File: config.mk
export PLATFORM = ihp-sg13g2
export DESIGN_NAME = control_unit_mc
export DESIGN_NICKNAME = d
export VERILOG_FILES = /design/src/rtl/control_unit_pkg.sv /design/src/rtl/control_unit_aludec.sv /design/src/rtl/control_unit_mc.sv
export SDC_FILE = /design/constraint.sdc
export NUM_CORES = 1
export LEC_CHECK = 0
export ABC_AREA = 0
export BUFFER_PORTS_ARGS = -buffer_cell sg13g2_buf_2
export CAP_MARGIN = 30
export CORE_ASPECT_RATIO = 0.5
export CORE_MARGIN = 22
export CORE_UTILIZATION = 32
export DETAILED_ROUTE_END_ITERATION = 10
export PLACE_DENSITY = 0.56
export SLEW_MARGIN = 20
export SYNTH_ARGS = -nofsm -noshare
export SYNTH_HDL_FRONTEND = slang
export SYNTH_HIERARCHICAL = 1
export SYNTH_SLANG_ARGS = --single-unit
File: constraint.sdc
create_clock -name Fclk -period 4.3 [get_ports Fclk]
set_input_delay 0.86 -clock Fclk [delete_from_list [all_inputs] [get_ports Fclk]]
set_output_delay 0.86 -clock Fclk [all_outputs]
set_load 0.01 [all_outputs]
File: src/rtl/control_unit_pkg.sv
// Shared constants for the multicycle MIPS control unit: state indices, one-hot
// state codes, opcode/funct encodings and datapath select codes.
package control_unit_pkg;

  localparam int NUM_STATES = 12;

  typedef enum logic [3:0] {
    S_FETCH   = 4'd0,
    S_DECODE  = 4'd1,
    S_MEMADR  = 4'd2,
    S_LBRD    = 4'd3,
    S_LBWR    = 4'd4,
    S_SBWR    = 4'd5,
    S_RTYPEEX = 4'd6,
    S_RTYPEWR = 4'd7,
    S_BEQEX   = 4'd8,
    S_JEX     = 4'd9,
    S_ADDIEX  = 4'd10,
    S_ADDIWR  = 4'd11
  } state_idx_e;

  localparam logic [NUM_STATES-1:0] ONEHOT_FETCH   = NUM_STATES'(1) << S_FETCH;
  localparam logic [NUM_STATES-1:0] ONEHOT_DECODE  = NUM_STATES'(1) << S_DECODE;
  localparam logic [NUM_STATES-1:0] ONEHOT_MEMADR  = NUM_STATES'(1) << S_MEMADR;
  localparam logic [NUM_STATES-1:0] ONEHOT_LBRD    = NUM_STATES'(1) << S_LBRD;
  localparam logic [NUM_STATES-1:0] ONEHOT_LBWR    = NUM_STATES'(1) << S_LBWR;
  localparam logic [NUM_STATES-1:0] ONEHOT_SBWR    = NUM_STATES'(1) << S_SBWR;
  localparam logic [NUM_STATES-1:0] ONEHOT_RTYPEEX = NUM_STATES'(1) << S_RTYPEEX;
  localparam logic [NUM_STATES-1:0] ONEHOT_RTYPEWR = NUM_STATES'(1) << S_RTYPEWR;
  localparam logic [NUM_STATES-1:0] ONEHOT_BEQEX   = NUM_STATES'(1) << S_BEQEX;
  localparam logic [NUM_STATES-1:0] ONEHOT_JEX     = NUM_STATES'(1) << S_JEX;
  localparam logic [NUM_STATES-1:0] ONEHOT_ADDIEX  = NUM_STATES'(1) << S_ADDIEX;
  localparam logic [NUM_STATES-1:0] ONEHOT_ADDIWR  = NUM_STATES'(1) << S_ADDIWR;

  localparam logic [5:0] OP_RTYPE = 6'b000000;
  localparam logic [5:0] OP_LB    = 6'b100000;
  localparam logic [5:0] OP_SB    = 6'b101000;
  localparam logic [5:0] OP_BEQ   = 6'b000100;
  localparam logic [5:0] OP_J     = 6'b000010;
  localparam logic [5:0] OP_ADDI  = 6'b001000;

  localparam logic [5:0] FN_ADD = 6'b100000;
  localparam logic [5:0] FN_SUB = 6'b100010;
  localparam logic [5:0] FN_AND = 6'b100100;
  localparam logic [5:0] FN_OR  = 6'b100101;
  localparam logic [5:0] FN_SLT = 6'b101010;

  localparam logic [2:0] ALU_ADD = 3'b010;
  localparam logic [2:0] ALU_SUB = 3'b110;
  localparam logic [2:0] ALU_AND = 3'b000;
  localparam logic [2:0] ALU_OR  = 3'b001;
  localparam logic [2:0] ALU_SLT = 3'b111;

  localparam logic [1:0] PCSRC_ALU    = 2'b00;
  localparam logic [1:0] PCSRC_ALUOUT = 2'b01;
  localparam logic [1:0] PCSRC_JUMP   = 2'b10;

  localparam logic [1:0] SRCB_B     = 2'b00;
  localparam logic [1:0] SRCB_ONE   = 2'b01;
  localparam logic [1:0] SRCB_IMM   = 2'b10;
  localparam logic [1:0] SRCB_SHIMM = 2'b11;

  // Width of the fetch byte index; a single-byte fetch still gets one bit.
  function automatic int fb_width(input int n);
    return (n > 1) ? $clog2(n) : 1;
  endfunction

endpackage

File: src/rtl/control_unit_aludec.sv
// R-type funct decoder: maps Funct to an ALU operation and flags unknown codes.
module control_unit_aludec
  import control_unit_pkg::*;
(
  input  logic [5:0] funct,
  output logic [2:0] alucont,
  output logic       illegal
);

  always_comb begin
    alucont = ALU_ADD;
    illegal = 1'b0;
    case (funct)
      FN_ADD:  alucont = ALU_ADD;
      FN_SUB:  alucont = ALU_SUB;
      FN_AND:  alucont = ALU_AND;
      FN_OR:   alucont = ALU_OR;
      FN_SLT:  alucont = ALU_SLT;
      default: illegal = 1'b1;
    endcase
  end

endmodule

File: src/rtl/control_unit_mc.sv
// Multicycle MIPS control unit: one-hot state register, byte-serial fetch,
// memory handshake stalls, illegal-instruction and one-hot corruption detection.
module control_unit_mc
  import control_unit_pkg::*;
#(
  parameter int IR_BYTES      = 4,
  parameter bit MEM_HANDSHAKE = 1'b1,
  localparam int FB_W         = fb_width(IR_BYTES)
) (
  input  logic                  Fclk,
  input  logic                  ResetBar,
  input  logic [5:0]            Op,
  input  logic [5:0]            Funct,
  input  logic                  Zero,
  input  logic                  mem_ready,
  output logic [NUM_STATES-1:0] S,
  output logic [FB_W-1:0]       fetch_byte,
  output logic                  mem_req,
  output logic                  MemWrite,
  output logic                  IorD,
  output logic [IR_BYTES-1:0]   IRWrite,
  output logic                  PCWrite,
  output logic                  PCWriteCond,
  output logic                  PC_En,
  output logic [1:0]            PCSrc,
  output logic                  ALUSrcA,
  output logic [1:0]            ALUSrcB,
  output logic [2:0]            ALUCont,
  output logic                  RegWrite,
  output logic                  RegDst,
  output logic                  MemtoReg,
  output logic                  illegal_op,
  output logic                  state_err
);

  logic [NUM_STATES-1:0] s_q, s_d;
  logic [FB_W-1:0]       fb_q, fb_d;
  logic                  done;
  logic [2:0]            fn_alu;
  logic                  fn_illegal;

  // Raw strobes before reset gating.
  logic                req, mw, pcw, pcwc, regw, ill, err;
  logic [IR_BYTES-1:0] irw;

  assign done = mem_ready | (MEM_HANDSHAKE == 1'b0);

  control_unit_aludec u_aludec (
    .funct   (Funct),
    .alucont (fn_alu),
    .illegal (fn_illegal)
  );

  always_ff @(posedge Fclk or negedge ResetBar) begin
    if (!ResetBar) begin
      s_q  <= ONEHOT_FETCH;
      fb_q <= '0;
    end else begin
      s_q  <= s_d;
      fb_q <= fb_d;
    end
  end

  always_comb begin
    s_d      = s_q;
    fb_d     = fb_q;
    req      = 1'b0;
    mw       = 1'b0;
    irw      = '0;
    pcw      = 1'b0;
    pcwc     = 1'b0;
    regw     = 1'b0;
    ill      = 1'b0;
    err      = 1'b0;
    IorD     = 1'b0;
    PCSrc    = PCSRC_ALU;
    ALUSrcA  = 1'b0;
    ALUSrcB  = SRCB_B;
    ALUCont  = ALU_AND;
    RegDst   = 1'b0;
    MemtoReg = 1'b0;
    if (!$onehot(s_q)) begin
      err  = 1'b1;
      s_d  = ONEHOT_FETCH;
      fb_d = '0;
    end else begin
      case (1'b1)
        s_q[S_FETCH]: begin
          req     = 1'b1;
          ALUSrcB = SRCB_ONE;
          ALUCont = ALU_ADD;
          PCSrc   = PCSRC_ALU;
          if (done) begin
            irw = IR_BYTES'(1) << fb_q;
            pcw = 1'b1;
            if (fb_q == FB_W'(IR_BYTES - 1)) begin
              s_d  = ONEHOT_DECODE;
              fb_d = '0;
            end else begin
              fb_d = fb_q + FB_W'(1);
            end
          end
        end
        s_q[S_DECODE]: begin
          ALUSrcB = SRCB_SHIMM;
          ALUCont = ALU_ADD;
          case (Op)
            OP_RTYPE:     s_d = ONEHOT_RTYPEEX;
            OP_LB, OP_SB: s_d = ONEHOT_MEMADR;
            OP_BEQ:       s_d = ONEHOT_BEQEX;
            OP_J:         s_d = ONEHOT_JEX;
            OP_ADDI:      s_d = ONEHOT_ADDIEX;
            default: begin
              ill = 1'b1;
              s_d = ONEHOT_FETCH;
            end
          endcase
        end
        s_q[S_MEMADR]: begin
          ALUSrcA = 1'b1;
          ALUSrcB = SRCB_IMM;
          ALUCont = ALU_ADD;
          s_d     = (Op == OP_LB) ? ONEHOT_LBRD : ONEHOT_SBWR;
        end
        s_q[S_LBRD]: begin
          req  = 1'b1;
          IorD = 1'b1;
          if (done) s_d = ONEHOT_LBWR;
        end
        s_q[S_LBWR]: begin
          regw     = 1'b1;
          MemtoReg = 1'b1;
          s_d      = ONEHOT_FETCH;
        end
        s_q[S_SBWR]: begin
          req  = 1'b1;
          IorD = 1'b1;
          mw   = done;
          if (done) s_d = ONEHOT_FETCH;
        end
        s_q[S_RTYPEEX]: begin
          ALUSrcA = 1'b1;
          ALUCont = fn_alu;
          ill     = fn_illegal;
          s_d     = fn_illegal ? ONEHOT_FETCH : ONEHOT_RTYPEWR;
        end
        s_q[S_RTYPEWR]: begin
          regw   = 1'b1;
          RegDst = 1'b1;
          s_d    = ONEHOT_FETCH;
        end
        s_q[S_BEQEX]: begin
          ALUSrcA = 1'b1;
          ALUCont = ALU_SUB;
          pcwc    = 1'b1;
          PCSrc   = PCSRC_ALUOUT;
          s_d     = ONEHOT_FETCH;
        end
        s_q[S_JEX]: begin
          pcw   = 1'b1;
          PCSrc = PCSRC_JUMP;
          s_d   = ONEHOT_FETCH;
        end
        s_q[S_ADDIEX]: begin
          ALUSrcA = 1'b1;
          ALUSrcB = SRCB_IMM;
          ALUCont = ALU_ADD;
          s_d     = ONEHOT_ADDIWR;
        end
        s_q[S_ADDIWR]: begin
          regw = 1'b1;
          s_d  = ONEHOT_FETCH;
        end
        default: s_d = ONEHOT_FETCH;
      endcase
    end
  end

  // Strobes are gated by the reset pin itself so they drop the instant reset asserts.
  assign S           = s_q;
  assign fetch_byte  = fb_q;
  assign mem_req     = ResetBar & req;
  assign MemWrite    = ResetBar & mw;
  assign IRWrite     = irw & {IR_BYTES{ResetBar}};
  assign PCWrite     = ResetBar & pcw;
  assign PCWriteCond = ResetBar & pcwc;
  assign PC_En       = ResetBar & (pcw | (pcwc & Zero));
  assign RegWrite    = ResetBar & regw;
  assign illegal_op  = ResetBar & ill;
  assign state_err   = ResetBar & err;

endmodule

## Word-level counts from Yosys, hierarchy flattened

Cells that the tools add are included.

| storage, ports and cells | value |
|---|---|
| flip-flop bits (word level) | 14 |
| input bits | 16 |
| logic and storage cells | 206 |
| output and inout port bits | 37 |

| cells by class | value |
|---|---|
| shifts and indexed selects | 1 |
| reductions and logical operators | 8 |
| bitwise gates (word level) | 11 |
| add/sub/neg operators | 12 |
| mux-type cells | 151 |
| eq/ne operators | 18 |

Operators by type and width:

| operator | number |
|---|---|
| two-way mux 12 bit | 16 |
| two-way mux 1 bit | 89 |
| two-way mux 2 bit | 29 |
| one-hot mux 11 bit (5 select lines) | 1 |
| equality test 6 bit, second input constant | 7 |
| two-way mux 3 bit | 10 |
| adder 1 x 1 -> 2 bit | 6 |
| two-way mux 4 bit | 3 |
| one-hot mux 3 bit (4 select lines) | 1 |
| adder 2 x 2 -> 3 bit | 3 |
| bitwise AND 1 bit | 9 |
| two-way mux 8 bit | 1 |
| equality test 6 x 2 -> 1 bit, second input constant | 1 |
| equality test 6 x 3 -> 1 bit, second input constant | 1 |
| equality test 6 x 4 -> 1 bit, second input constant | 1 |
| logical NOT 6 bit | 1 |
| two-way mux 6 bit | 1 |
| != test 6 bit, second input constant | 1 |
| OR reduction 6 bit | 1 |
| != test 5 bit, second input constant | 1 |
| OR reduction 5 bit | 1 |
| adder 3 x 3 -> 4 bit | 1 |
| adder 4 x 3 -> 4 bit | 1 |
| bitwise AND 4 bit | 1 |
| other kinds (12) | 14 |

## Logic depth before layout (Yosys ltp)

Gate-level depths: netlist (run 1).

| logic depth | value |
|---|---|
| depth in word-level cells | 14 |
| mapped depth | 8 |
| mapped depth without buffers | 8 |

## Modules after synthesis

The synthesis (run 1) kept the hierarchy.

Modules (own cells, without submodules):

| module | area each (µm²) | cells each | times used |
|---|---|---|---|
| control_unit_mc | 2750.5 | 187 | 1 |
| control_unit_aludec | 143.3 | 14 | 1 |

## Worst setup path after synthesis (run 1)

No wires, ideal clock.

| timing path | value |
|---|---|
| kind | input to output |
| start | input Funct[5] |
| end | output ALUCont[2] |
| path buffers | 0 |
| stages on the path | 5 |
| setup slack | 2072 ps |
| required time | 3440 ps |
| data arrival time | 1368 ps |
| path through | nor2b_2 -> and3_1 -> a22oi_1 -> nand2b_1 -> nor4_2 |

| between the ends | value |
|---|---|
| cells in the longest elaborated chain, start to end | 10 |
| elaborated cells on any way between the ends | 13 |
| those cells by class | eq/ne: 4; mux: 9 |

Ends and longest elaborated chain:

| item | line | source |
|---|---|---|
| start, declared | control_unit_mc.sv:13 | `input logic [5:0] Funct,` |
| equality test 6 bit | control_unit_aludec.sv:13 | `case (funct)` |
| one-hot mux 3 bit (4 select lines) * | control_unit_aludec.sv:13 |  |
| net fn_alu[2] | control_unit_mc.sv:39 | `logic [2:0] fn_alu;` |
| two-way mux 3 bit * (7 in series) | control_unit_mc.sv:87 | `case (1'b1)` |
| two-way mux 3 bit * | control_unit_mc.sv:82 | `if (!$onehot(s_q)) begin` |
| end, declared | control_unit_mc.sv:28 | `output logic [2:0] ALUCont,` |

The timed path passes the listed nets; every way through them passes the cells marked *.

## Final worst setup path (run 1)

| timing path | value |
|---|---|
| start | register s_q[0] (netlist: S[0]) |
| end | output mem_req |

| between the ends | value |
|---|---|
| cells in the longest elaborated chain, start to end | 7 |
| elaborated cells on any way between the ends | 8 |
| those cells by class | add/sub: 4; eq/ne: 1; mux: 2; bitwise: 1 |

Ends and longest elaborated chain:

| item | line | source |
|---|---|---|
| start, declared | control_unit_mc.sv:36 | `logic [NUM_STATES-1:0] s_q, s_d;` |
| start signal, assigned | control_unit_mc.sv:56 | `s_q <= ONEHOT_FETCH;` |
| start signal, assigned | control_unit_mc.sv:59 | `s_q <= s_d;` |
| adder 1 x 1 -> 2 bit (implied by the code) | control_unit_mc.sv:82 |  |
| adder 2 x 2 -> 3 bit (implied by the code) | control_unit_mc.sv:82 |  |
| adder 3 x 3 -> 4 bit (implied by the code) | control_unit_mc.sv:82 |  |
| adder 4 x 3 -> 4 bit (implied by the code) | control_unit_mc.sv:82 |  |
| equality test 4 x 1 -> 1 bit | control_unit_mc.sv:82 |  |
| two-way mux 1 bit * | control_unit_mc.sv:82 |  |
| bitwise AND 1 bit * | control_unit_mc.sv:182 | `assign mem_req = ResetBar & req;` |
| end, declared | control_unit_mc.sv:18 | `output logic mem_req,` |

Mark *: on every way between the ends. The rest lies on a longest branch, timed or not.

==> qor.yml, run 1 <==
outcome: "finished, final reports clean"
cp.depth: 9
h-tree-depth: 1
min_to: "S[1]"
layout_commonest_cell: "buf_2"
cts_sinks: 14
post_drt_wl_per_cell_um: 28.0
drv_fanout: 0
nets: 281
cts_resized: 0
io_pins: 53
seqCellArea_um2: 686
syn_inst: 201
grt_max_degree: 9
whs_path_depth: 2
initial_core_util_pct: 33.5
die_x_um: 178
rr_startpoint: "S[0]"
dieArea_um2: 19900
cts_setup_buffers: 0
max_freq_mhz: 342
r2r_slack_ns: 2.39
ys_ff_latch: 14
tritoncts: "built"
clk_latency_ns: 0.18
crit_required_ns: 3.44
timing.slew.headroom_pct: 84.6
synthToLayoutAreaGrowth_pct: 14.2
die_h_um: 111
setup.worst_path.start_class: "flop"
slowest_stage: "mux2_1"
p_leak_uw: 0.342
final.fill_count: 578
drc: 0
slowest_delay_ns: 0.28
core.rowCount: 17
synth.distinct_cells: 30
crit_buf_inv: 4
cpLargestDelayFamily: "buffers and inverters"
cts_root_buf: "buf_4"
crit-reg2reg-capture: "S[8]"
grt_setup_unrepaired: "no"
postRouteAntennaNets: 0
timing.final.crit_period_ns: 2.92
tns_ns: 0
n_antenna_cell: 0
p_total_uw: 551
drt_wl_total_um: 7370
place.gp.congestion: 0.501
path_clk_slew_ns: 0.05
grt_remaining_overflow: 0
cts_buffers: 3
yosysWarnings: 4
synth_seq_area_share_pct: 23.7
portBuffers: 52
netlist_area_um2: 2890
taps: 0
min_path_type: "flop to flop"
r2r.worst_path.cells: 8
post_drt_via_cell_ratio: 6.32
hold_viol: 0
drt-pass1-iter-count: 4
cp_max_fo: 8
clockBufferDepth: 2
grt_pass1_wl_um: 11400
num_vias: 1662
syn_area_per_cell_um2: 14.4
cts_hold_repair.buffers: 0
worstPathCellList: "buf_1 -> xnor2_1 -> xor2_1 -> xnor2_1 -> mux2_1 -> buf_1 -> buf_1 -> nor4_2 -> buf_2"
dr.first_iter.drc_count: 59
cpMostUsedCell: "buf_1"
cap_violations: 0
hpwl_um: 6150
crit_arrival_ns: 2.06
hold_start: "S[1]"
antenna_found_initial: 0
worstMarginPinSlew_ns: 0.387
drive_above_1_share_pct: 30.4
clock_skew_ns: 0.00535
grt_pass1_vias: 1758
post-route-period-util_pct: 68.0
ir_drop_v: 0.00120
final_cell_mix: "buf_2 (52), nor4_2 (22), buf_1 (21)"
gr-usage-all-layers_pct: 5.01
setup_violations: 0
drv_slew: 0
syn_nets: 217
end_kind: "output port"
critPathKind: "flop to output port"
core_um2: 8640
power.density_nw_per_um2: 167
multi_input_area_um2: 1900
==> report_power, final <==
group	total (uW)	switching, uW	internal, uW
clock	54.2	28.1	25.8
sequential	208	11.4	197
combinational	288	186	103
==> routing by layer <==
metal / vias up / routed length, um / GRT usage [%] / share of wire, %
Metal3: 34 / 3450 / 8.54 / 47
Metal1: 868 / - / - / -
Metal4: 0 / 79 / 0 / 1.1
Metal5: - / 0 / 0 / 0
Metal2: 760 / 3840 / 11.9 / 52
==> cell type report <==
cell class | count | share of cell area [%]
Clock buffer | 3 | 1.32
Inverter | 10 | 1.65
Multi-Input combinational cell | 163 | 57.4
Sequential cell | 14 | 20.7
Timing Repair Buffer | 73 | 18.9
==> worst register-to-register path, stage by stage (launching register included) <==
cell	delay (ns)
dfrbpq_1	0.25
buf_1	0.18
xnor2_1	0.18
xor2_1	0.16
xnor2_1	0.15
mux2_1	0.28
buf_1	0.20
buf_1	0.20
nor4_1	0.16
==> stage by stage <==
step	util (%)	hold slack [ns]	setup slack [ns]	area, um2	cells
after floorplan	-	0.352	2.07	2890	201
after global placement	37.8	0.366	1.66	3260	260
after detailed placement	37.8	0.356	1.57	3260	260
after CTS	38.3	0.373	1.36	3310	263
after global routing	38.3	0.411	1.21	3310	263
final	38.3	0.369	1.38	3310	263
==> state kept, by name, indices dropped and copies added (netlist names) <==
name and count:
fetch_byte 2, S 12
==> synth_stat cells <==
cell	count	area [um2]
o21ai_1	7	63.5
a21o_1	5	63.5
and3_1	5	63.5
a221oi_1	3	43.5
a22oi_1	4	43.4
nand3_1	10	90.7
xnor2_1	6	87.1
buf_4	4	58.1
dfrbpq_1	14	686
and4_1	2	29.0
nand3b_1	2	25.4
nand2_1	14	102
nor4_1	6	65.3
a21oi_1	11	99.8
or4_1	2	29.0
buf_16	2	90.7
nand2b_1	11	99.8
nand4_1	3	32.7
nor2b_1	7	63.5
buf_8	3	70.8
inv_1	10	54.4
xor2_1	2	29.0
mux2_1	3	54.4
nor2b_2	3	38.1
or3_1	1	12.7
nor4_2	22	479
nor2_1	14	102
buf_1	5	36.3
nor3_1	15	136
and2_1	5	45.4
==> worst max path at each step <==
stage / from / end / slack [ns]
2_1_floorplan: Funct[5] / ALUCont[2] / 2.07
3_3_place_gp: S[0] / IRWrite[2] / 1.66
3_5_place_dp: S[0] / PCSrc[1] / 1.57
4_1_cts: S[0] / PCSrc[1] / 1.36
5_1_grt: S[0] / PCSrc[1] / 1.21
6_report: S[0] / mem_req / 1.38
==> kinds of logic (layout without fill, tap and decap cells) <==
group	after synthesis	in the layout	share of synthesized area (%)
and+or+nand+nor	122	122	48.8
muxes	3	3	1.88
xor gates and xnor gates	8	8	4.01
DFF	14	14	23.7
AOI/OAI and AO/OA	30	30	10.8
buffers and inverters	24	86	10.7
Note: power is estimated with default switching activity, not from simulation.
==> run 2: changes to the inputs <==
--- a/config.mk
+++ b/config.mk
@@ -5,14 +5,13 @@
 export SDC_FILE = /design/constraint.sdc
 export NUM_CORES = 1
 export LEC_CHECK = 0
-export ABC_AREA = 0
+export ABC_AREA = 1
 export BUFFER_PORTS_ARGS = -buffer_cell sg13g2_buf_2
 export CAP_MARGIN = 30
-export CORE_ASPECT_RATIO = 0.5
 export CORE_MARGIN = 22
 export CORE_UTILIZATION = 32
 export DETAILED_ROUTE_END_ITERATION = 10
-export PLACE_DENSITY = 0.56
+export PLACE_DENSITY = 0.6
 export SLEW_MARGIN = 20
 export SYNTH_ARGS = -nofsm -noshare
 export SYNTH_HDL_FRONTEND = slang
==> constraint.sdc (replaced) <==
create_clock -name Fclk -period 2.52 [get_ports Fclk]
set_input_delay 0.504 -clock Fclk [delete_from_list [all_inputs] [get_ports Fclk]]
set_output_delay 0.504 -clock Fclk [all_outputs]
set_load 0.01 [all_outputs]
==> run 2 against run 1 <==
- flip-flop and latch count did not move
- utilization rose by 5.7 points
- combinational power rose by 50%
- via count fell by 0.72%
- clock skew fell by 0.0033 ns
- synthesized cell count rose by 3.0%
- synthesized area fell by 18%
- worst setup slack got worse by 1.3 ns
- register-to-register slack got worse by 1.8 ns
==> qor.yml, run 2 <==
clock_skew_ns: 0.00207  # -0.00328 ns
initial_core_util_pct: 33.2  # -0.31 points
r2r_slack_ns: 0.58  # -1.81 ns
hold_viol: 0  # unchanged
clk_latency_ns: 0.18  # about the same
die_h_um: 130  # +17%
end_kind: "output port"
worstMarginPinSlew_ns: 0.250  # -0.137 ns
drt_wl_total_um: 7190  # -2.4%
largest_register_ffs: 12  # unchanged
clockBufferDepth: 2  # unchanged
synth_area_leader_cell: "dfrbpq_1"
seqCellArea_um2: 693  # +1.1%
cp_max_fo: 4  # -4
fin_hold_ws_ns: 0.357  # -0.0116 ns
core_um2: 7110  # -18%
gr-usage-all-layers_pct: 5.52  # +0.51 points
synth_common_cells: "inv_1 (30), nand2_1 (29), nor2_1 (25)"
synth.distinct_cells: 23  # -23%
place_ws_ns: 0.165  # -1.41 ns
place.gp.congestion: 0.534  # +6.5%
num_vias: 1650  # -0.72%
grt_setup_unrepaired: "yes"
ys_ff_latch: 14  # unchanged
r2r.worst_path.cells: 16  # +8
dr_wl_metal4_um: 256  # +220%
drv_fanout: 0  # unchanged
cts_sinks: 14  # unchanged
setup.worst_path.start_class: "flop"
rr_startpoint: "S[1]"
outcome: "finished, final reports clean"
final_cell_mix: "buf_2 (55), inv_1 (29), nand2_1 (23), nor2_1 (23), nand3_1 (22)"
timing.slew.headroom_pct: 90.0  # +5.5 points
power.density_nw_per_um2: 284  # +70%
max_freq_mhz: 405
grt_remaining_overflow: 0  # unchanged
whs_path_depth: 2  # unchanged
crit-reg2reg-capture: "S[5]"
wl_metal3_um: 3070  # -11%
nets: 304  # +8.2%
cts_buffers: 3  # unchanged
highest_layer: "Metal4"
syn_nets: 223  # +2.8%
setup_violations: 0  # unchanged
ys.flop_type: "dfrbpq_1"
post-route-period-util_pct: 98.0
drc: 0  # unchanged
postRouteAntennaNets: 0  # unchanged
grt_max_degree: 9  # unchanged
cp-startpoint: "S[1]"
dieArea_um2: 16900  # -15%
drt-pass1-iter-count: 4  # unchanged
layout_commonest_cell: "buf_2"
metal2_length_um: 3870  # +0.70%
critPathCapture: "PC_En"
syn_inst: 207  # +3.0%
post_drt_wl_per_cell_um: 25.1  # -10%
n_antenna_cell: 0  # unchanged
synthTopCellsByArea: "dfrbpq_1 (29%), nand2_1 (8.9%), nand3_1 (8.5%)"
synth.most_common_cell: "inv_1"
ir_drop_v: 0.00238  # +99%
grt_pass1_wl_um: 10700  # -6.3%
cts_root_buf: "buf_4"
h-tree-depth: 1  # unchanged
tritoncts: "built"
portBuffers: 52  # unchanged
p_leak_uw: 0.253  # -26%
netlist_area_um2: 2360  # -18%
multi_input_area_um2: 1490  # -22%
cts_hold_repair.buffers: 0  # unchanged
synth_top_area_share_pct: 29.1  # +5.4 points
final.fill_count: 495  # -14%
dr.first_iter.drc_count: 96  # +63%
antenna_found_initial: 0  # unchanged
io_pins: 53  # unchanged
timing.final.crit_period_ns: 2.47
synthToLayoutAreaGrowth_pct: 32.4
min_path_type: "flop to flop"
dp_cells: 270  # +3.8%
synth_seq_area_share_pct: 29.1  # +5.4 points
post_drt_via_cell_ratio: 5.77  # -8.7%
crit_required_ns: 2.02  # -1.42 ns
cap_violations: 0  # unchanged
die_x_um: 130  # -27%
setup_slack_ns: 0.0513  # -1.32 ns
drv_slew: 0  # unchanged
fin_util_pct: 43.9  # +5.7 points
taps: 0  # unchanged
yosysWarnings: 4  # unchanged
crit_arrival_ns: 1.96  # -0.10 ns
hpwl_um: 5970  # -2.9%
path_clk_slew_ns: 0.05  # about the same
syn_area_per_cell_um2: 11.4  # -21%
drive_above_1_share_pct: 36.0  # +5.6 points
grt_pass1_vias: 1628  # -7.4%
critPathKind: "flop to output port"
fin_cells: 286  # +8.7%
core.rowCount: 22  # +5
[run 2: area by class of cell]
type	count	area share, %
clock buffers	3	1.39
flip-flops and latches	14	22.2
inverters	35	6.91
multi-input cells	156	47.7
repair buffers	78	21.8
[run 2: critical path, cell delays in order, from the launching register on]
cell and delay [ns]:
dfrbpq_2 0.22, buf_2 0.10, buf_1 0.11, nand2_1 0.08
o21ai_1 0.06, a21oi_1 0.11, nand4_1 0.18, nor2_1 0.09
nand2_1 0.06, a21oi_1 0.09, nand3_1 0.12, buf_1 0.11
nor2_2 0.06, nand3_1 0.09, buf_4 0.10, nor2b_2 0.09
nand2_1 0.04, buf_2 0.09
[run 2: cell families after synthesis]
| family | Yosys count | share of synthesized area, % |
|---|---|---|
| AOI/OAI and AO/OA | 25 | 9.62 |
| xor gates and xnor gates | 2 | 1.23 |
| buffers and inverters | 37 | 10.3 |
| DFF | 14 | 29.1 |
| and+or+nand+nor | 129 | 49.8 |
[run 2: what timing repair did]
action / CTS / global route
pin swaps: 0 / 14
endpoints found under the setup margin: 10 / 19
setup buffers: 0 / 13
resized for setup: 1 / 20
[run 2: layer usage]
layer,GRT usage (%),vias up
Metal5,0,-
Metal4,0,0
Metal3,8.58,47
Metal2,14.2,749
Metal1,-,854
[run 2: how the worst min path moves through the flow]
stage / from / endpoint / slack [ns]
finish: S[3] / S[4] / 0.36
CTS: fetch_byte[0] / fetch_byte[0] / 0.35
global placement: fetch_byte[0] / fetch_byte[0] / 0.34
floorplan: S[3] / S[4] / 0.33
detailed placement: fetch_byte[0] / fetch_byte[0] / 0.34
global route: S[3] / S[4] / 0.38
[run 2: power by group]
group,switching (uW),internal [uW]
Sequential,26.4,336
Combinational,267,164
Clock,48.9,44.1
Total,342,544
[run 2: metrics by stage]
step	cell area, um2	setup TNS (ns)	total power [uW]
2_1_floorplan	2360	0	593
4_1_cts	2940	0	833
6_report	3120	0	886
5_1_grt	3120	-0.909	941
3_5_place_dp	2900	0	740
3_3_place_gp	2900	0	736
==> run 3: changes to the inputs <==
--- a/config.mk
+++ b/config.mk
@@ -6,12 +6,13 @@
 export NUM_CORES = 1
 export LEC_CHECK = 0
 export ABC_AREA = 1
+export ABC_CLOCK_PERIOD_IN_PS = 2520
 export BUFFER_PORTS_ARGS = -buffer_cell sg13g2_buf_2
 export CAP_MARGIN = 30
 export CORE_MARGIN = 22
-export CORE_UTILIZATION = 32
+export CORE_UTILIZATION = 35
 export DETAILED_ROUTE_END_ITERATION = 10
-export PLACE_DENSITY = 0.6
+export PLACE_DENSITY = 0.65
 export SLEW_MARGIN = 20
 export SYNTH_ARGS = -nofsm -noshare
 export SYNTH_HDL_FRONTEND = slang
==> run 3 against run 2 <==
- worst hold slack got worse by 0.030 ns
- sequential power barely moved
- critical path depth fell by 1
- combinational power rose by 4.6%
- highest routed layer unchanged
==> qor.yml, run 3 (synthesis results as in run 2) <==
largest_register_ffs: 12  # unchanged
place_ws_ns: 0.134  # -0.0313 ns
critPathKind: "flop to output port"
timing.final.crit_period_ns: 2.43  # -0.0355 ns
drc: 0  # unchanged
drv_fanout: 0  # unchanged
grt_max_degree: 9  # unchanged
layout_commonest_cell: "buf_2"
min_path_type: "flop to flop"
critPathCapture: "PC_En"
final_cell_mix: "buf_2 (53), inv_1 (28), buf_1 (28)"
timing.slew.headroom_pct: 91.0  # +0.93 points
clk_latency_ns: 0.17  # about the same
drt-pass1-iter-count: 4  # unchanged
post_drt_wl_per_cell_um: 22.9  # -8.9%
core.rowCount: 21  # -4.5%
postRouteAntennaNets: 0  # unchanged
num_vias: 1617  # -2.0%
cts_buffers: 3  # unchanged
cts_root_buf: "buf_4"
cts_sinks: 14  # unchanged
grt_pass1_vias: 1555  # -4.5%
post_drt_via_cell_ratio: 5.52  # -4.3%
drt_wl_total_um: 6710  # -6.7%
p_leak_uw: 0.216  # -15%
tritoncts: "built"
post-route-period-util_pct: 96.6  # -1.4 points
drv_slew: 0  # unchanged
gr-usage-all-layers_pct: 5.38  # -0.14 points
place.gp.congestion: 0.537  # +0.67%
cp_max_fo: 6  # +2
outcome: "finished, final reports clean"
io_pins: 53  # unchanged
taps: 0  # unchanged
dr_wl_metal4_um: 206  # -20%
core_um2: 6480  # -8.8%
setup_slack_ns: 0.0868  # +0.0355 ns
grt_setup_unrepaired: "yes"
grt_pass1_wl_um: 9810  # -8.0%
crit_arrival_ns: 1.93  # -0.03 ns
cap_violations: 0  # unchanged
r2r.worst_path.cells: 16  # unchanged
nets: 311  # +2.3%
clockBufferDepth: 2  # unchanged
die_h_um: 126  # -2.9%
die_x_um: 126  # -2.9%
cp-startpoint: "S[7]"
setup_violations: 0  # unchanged
grt.metal2_usage_pct: 13.6  # -0.61 points
r2r_slack_ns: 0.56  # -0.02 ns
clock_skew_ns: 0.00408  # +0.00202 ns
h-tree-depth: 1  # unchanged
fin_util_pct: 49.4  # +5.5 points
setup.worst_path.start_class: "flop"
portBuffers: 52  # unchanged
synthToLayoutAreaGrowth_pct: 35.7
crit_required_ns: 2.02  # about the same
dieArea_um2: 15900  # -5.7%
gr-usage-metal4_pct: 0  # unchanged
rr_startpoint: "S[7]"
antenna_found_initial: 0  # unchanged
dr.first_iter.drc_count: 60  # -38%
globalRoute.busiestLayer: "Metal2"
end_kind: "output port"
multi_input_area_um2: 1490  # +0.24%
wl_metal3_um: 2960  # -3.7%
ir_drop_v: 0.00259  # +9.0%
metal2_length_um: 3550  # -8.2%
max_freq_mhz: 411  # +1.5%
path_clk_slew_ns: 0.05  # about the same
tns_ns: 0  # unchanged
initial_core_util_pct: 36.4  # +3.2 points
drive_above_1_share_pct: 35.2  # -0.86 points
use_metal3_pct: 8.56  # -0.022 points
grt_remaining_overflow: 0  # unchanged
n_antenna_cell: 0  # unchanged
final.fill_count: 418  # -16%
hold_viol: 0  # unchanged
power.density_nw_per_um2: 282  # -0.46%
hpwl_um: 5520  # -7.4%
seqCellArea_um2: 691  # -0.26%
worstMarginPinSlew_ns: 0.227  # -0.0233 ns
crit-reg2reg-capture: "S[9]"
==> run 3: cell count changes in the layout (fill, tap and decap cells not counted), sizes merged <==
cell  previous run  this run
buf             81        88
==> run 3: what timing repair did <==
action | CTS | global route
resized for setup | 3 | 21
hold buffers | 0 | 0
pin swaps | 0 | 12
setup buffers | 0 | 25
endpoints found under the setup margin | 11 | 20
==> run 3: layout make-up <==
type / count / area share [%]
multi-input cells: 156 / 46.7
repair buffers: 85 / 23.5
flip-flops and latches: 14 / 21.6
inverters: 35 / 6.92
clock buffers: 3 / 1.36
==> run 3: critical path, stage by stage, from the launching register on <==
cell and delay [ns]:
dfrbpq_2 0.23, xnor2_1 0.13, xnor2_1 0.16, inv_1 0.06
nand3_1 0.08, nand2_2 0.07, nand2_2 0.04, nand3_1 0.15
nand2_2 0.08, nand2_2 0.06, nand2_2 0.03, nand3_1 0.16
buf_2 0.14, nor3_2 0.10, nand4_1 0.13, nand2_2 0.06
buf_2 0.08
==> run 3: stage by stage <==
step                hold WS (ns)  cells  cell area, um2  power, uW
global placement           0.356    266            2870        725
CTS                        0.351    269            2920        820
global route               0.345    293            3200        958
finish                     0.327    293            3200        904
floorplan                  0.329    207            2360        593
detailed placement         0.359    266            2870        727
==> run 3: how the worst min path moves through the flow <==
stage	start	end	slack, ns	depth (start not counted)
finish	S[1]	S[5]	0.33	1
global route	S[1]	S[5]	0.34	1
CTS	S[1]	S[5]	0.35	1
detailed placement	fetch_byte[0]	fetch_byte[0]	0.36	2
global placement	fetch_byte[0]	fetch_byte[0]	0.36	2
floorplan	S[3]	S[4]	0.33	2
==> run 3: where the power goes <==
part,switching [uW],internal (uW)
combinational,263,188
sequential,27.8,336
clock,44.9,44.0
==> run 3: metal layers <==
metal	part of all wire [%]	up-vias
Metal1	-	866
Metal2	53	710
Metal3	44	41
Metal4	3.1	0
Metal5	0	-
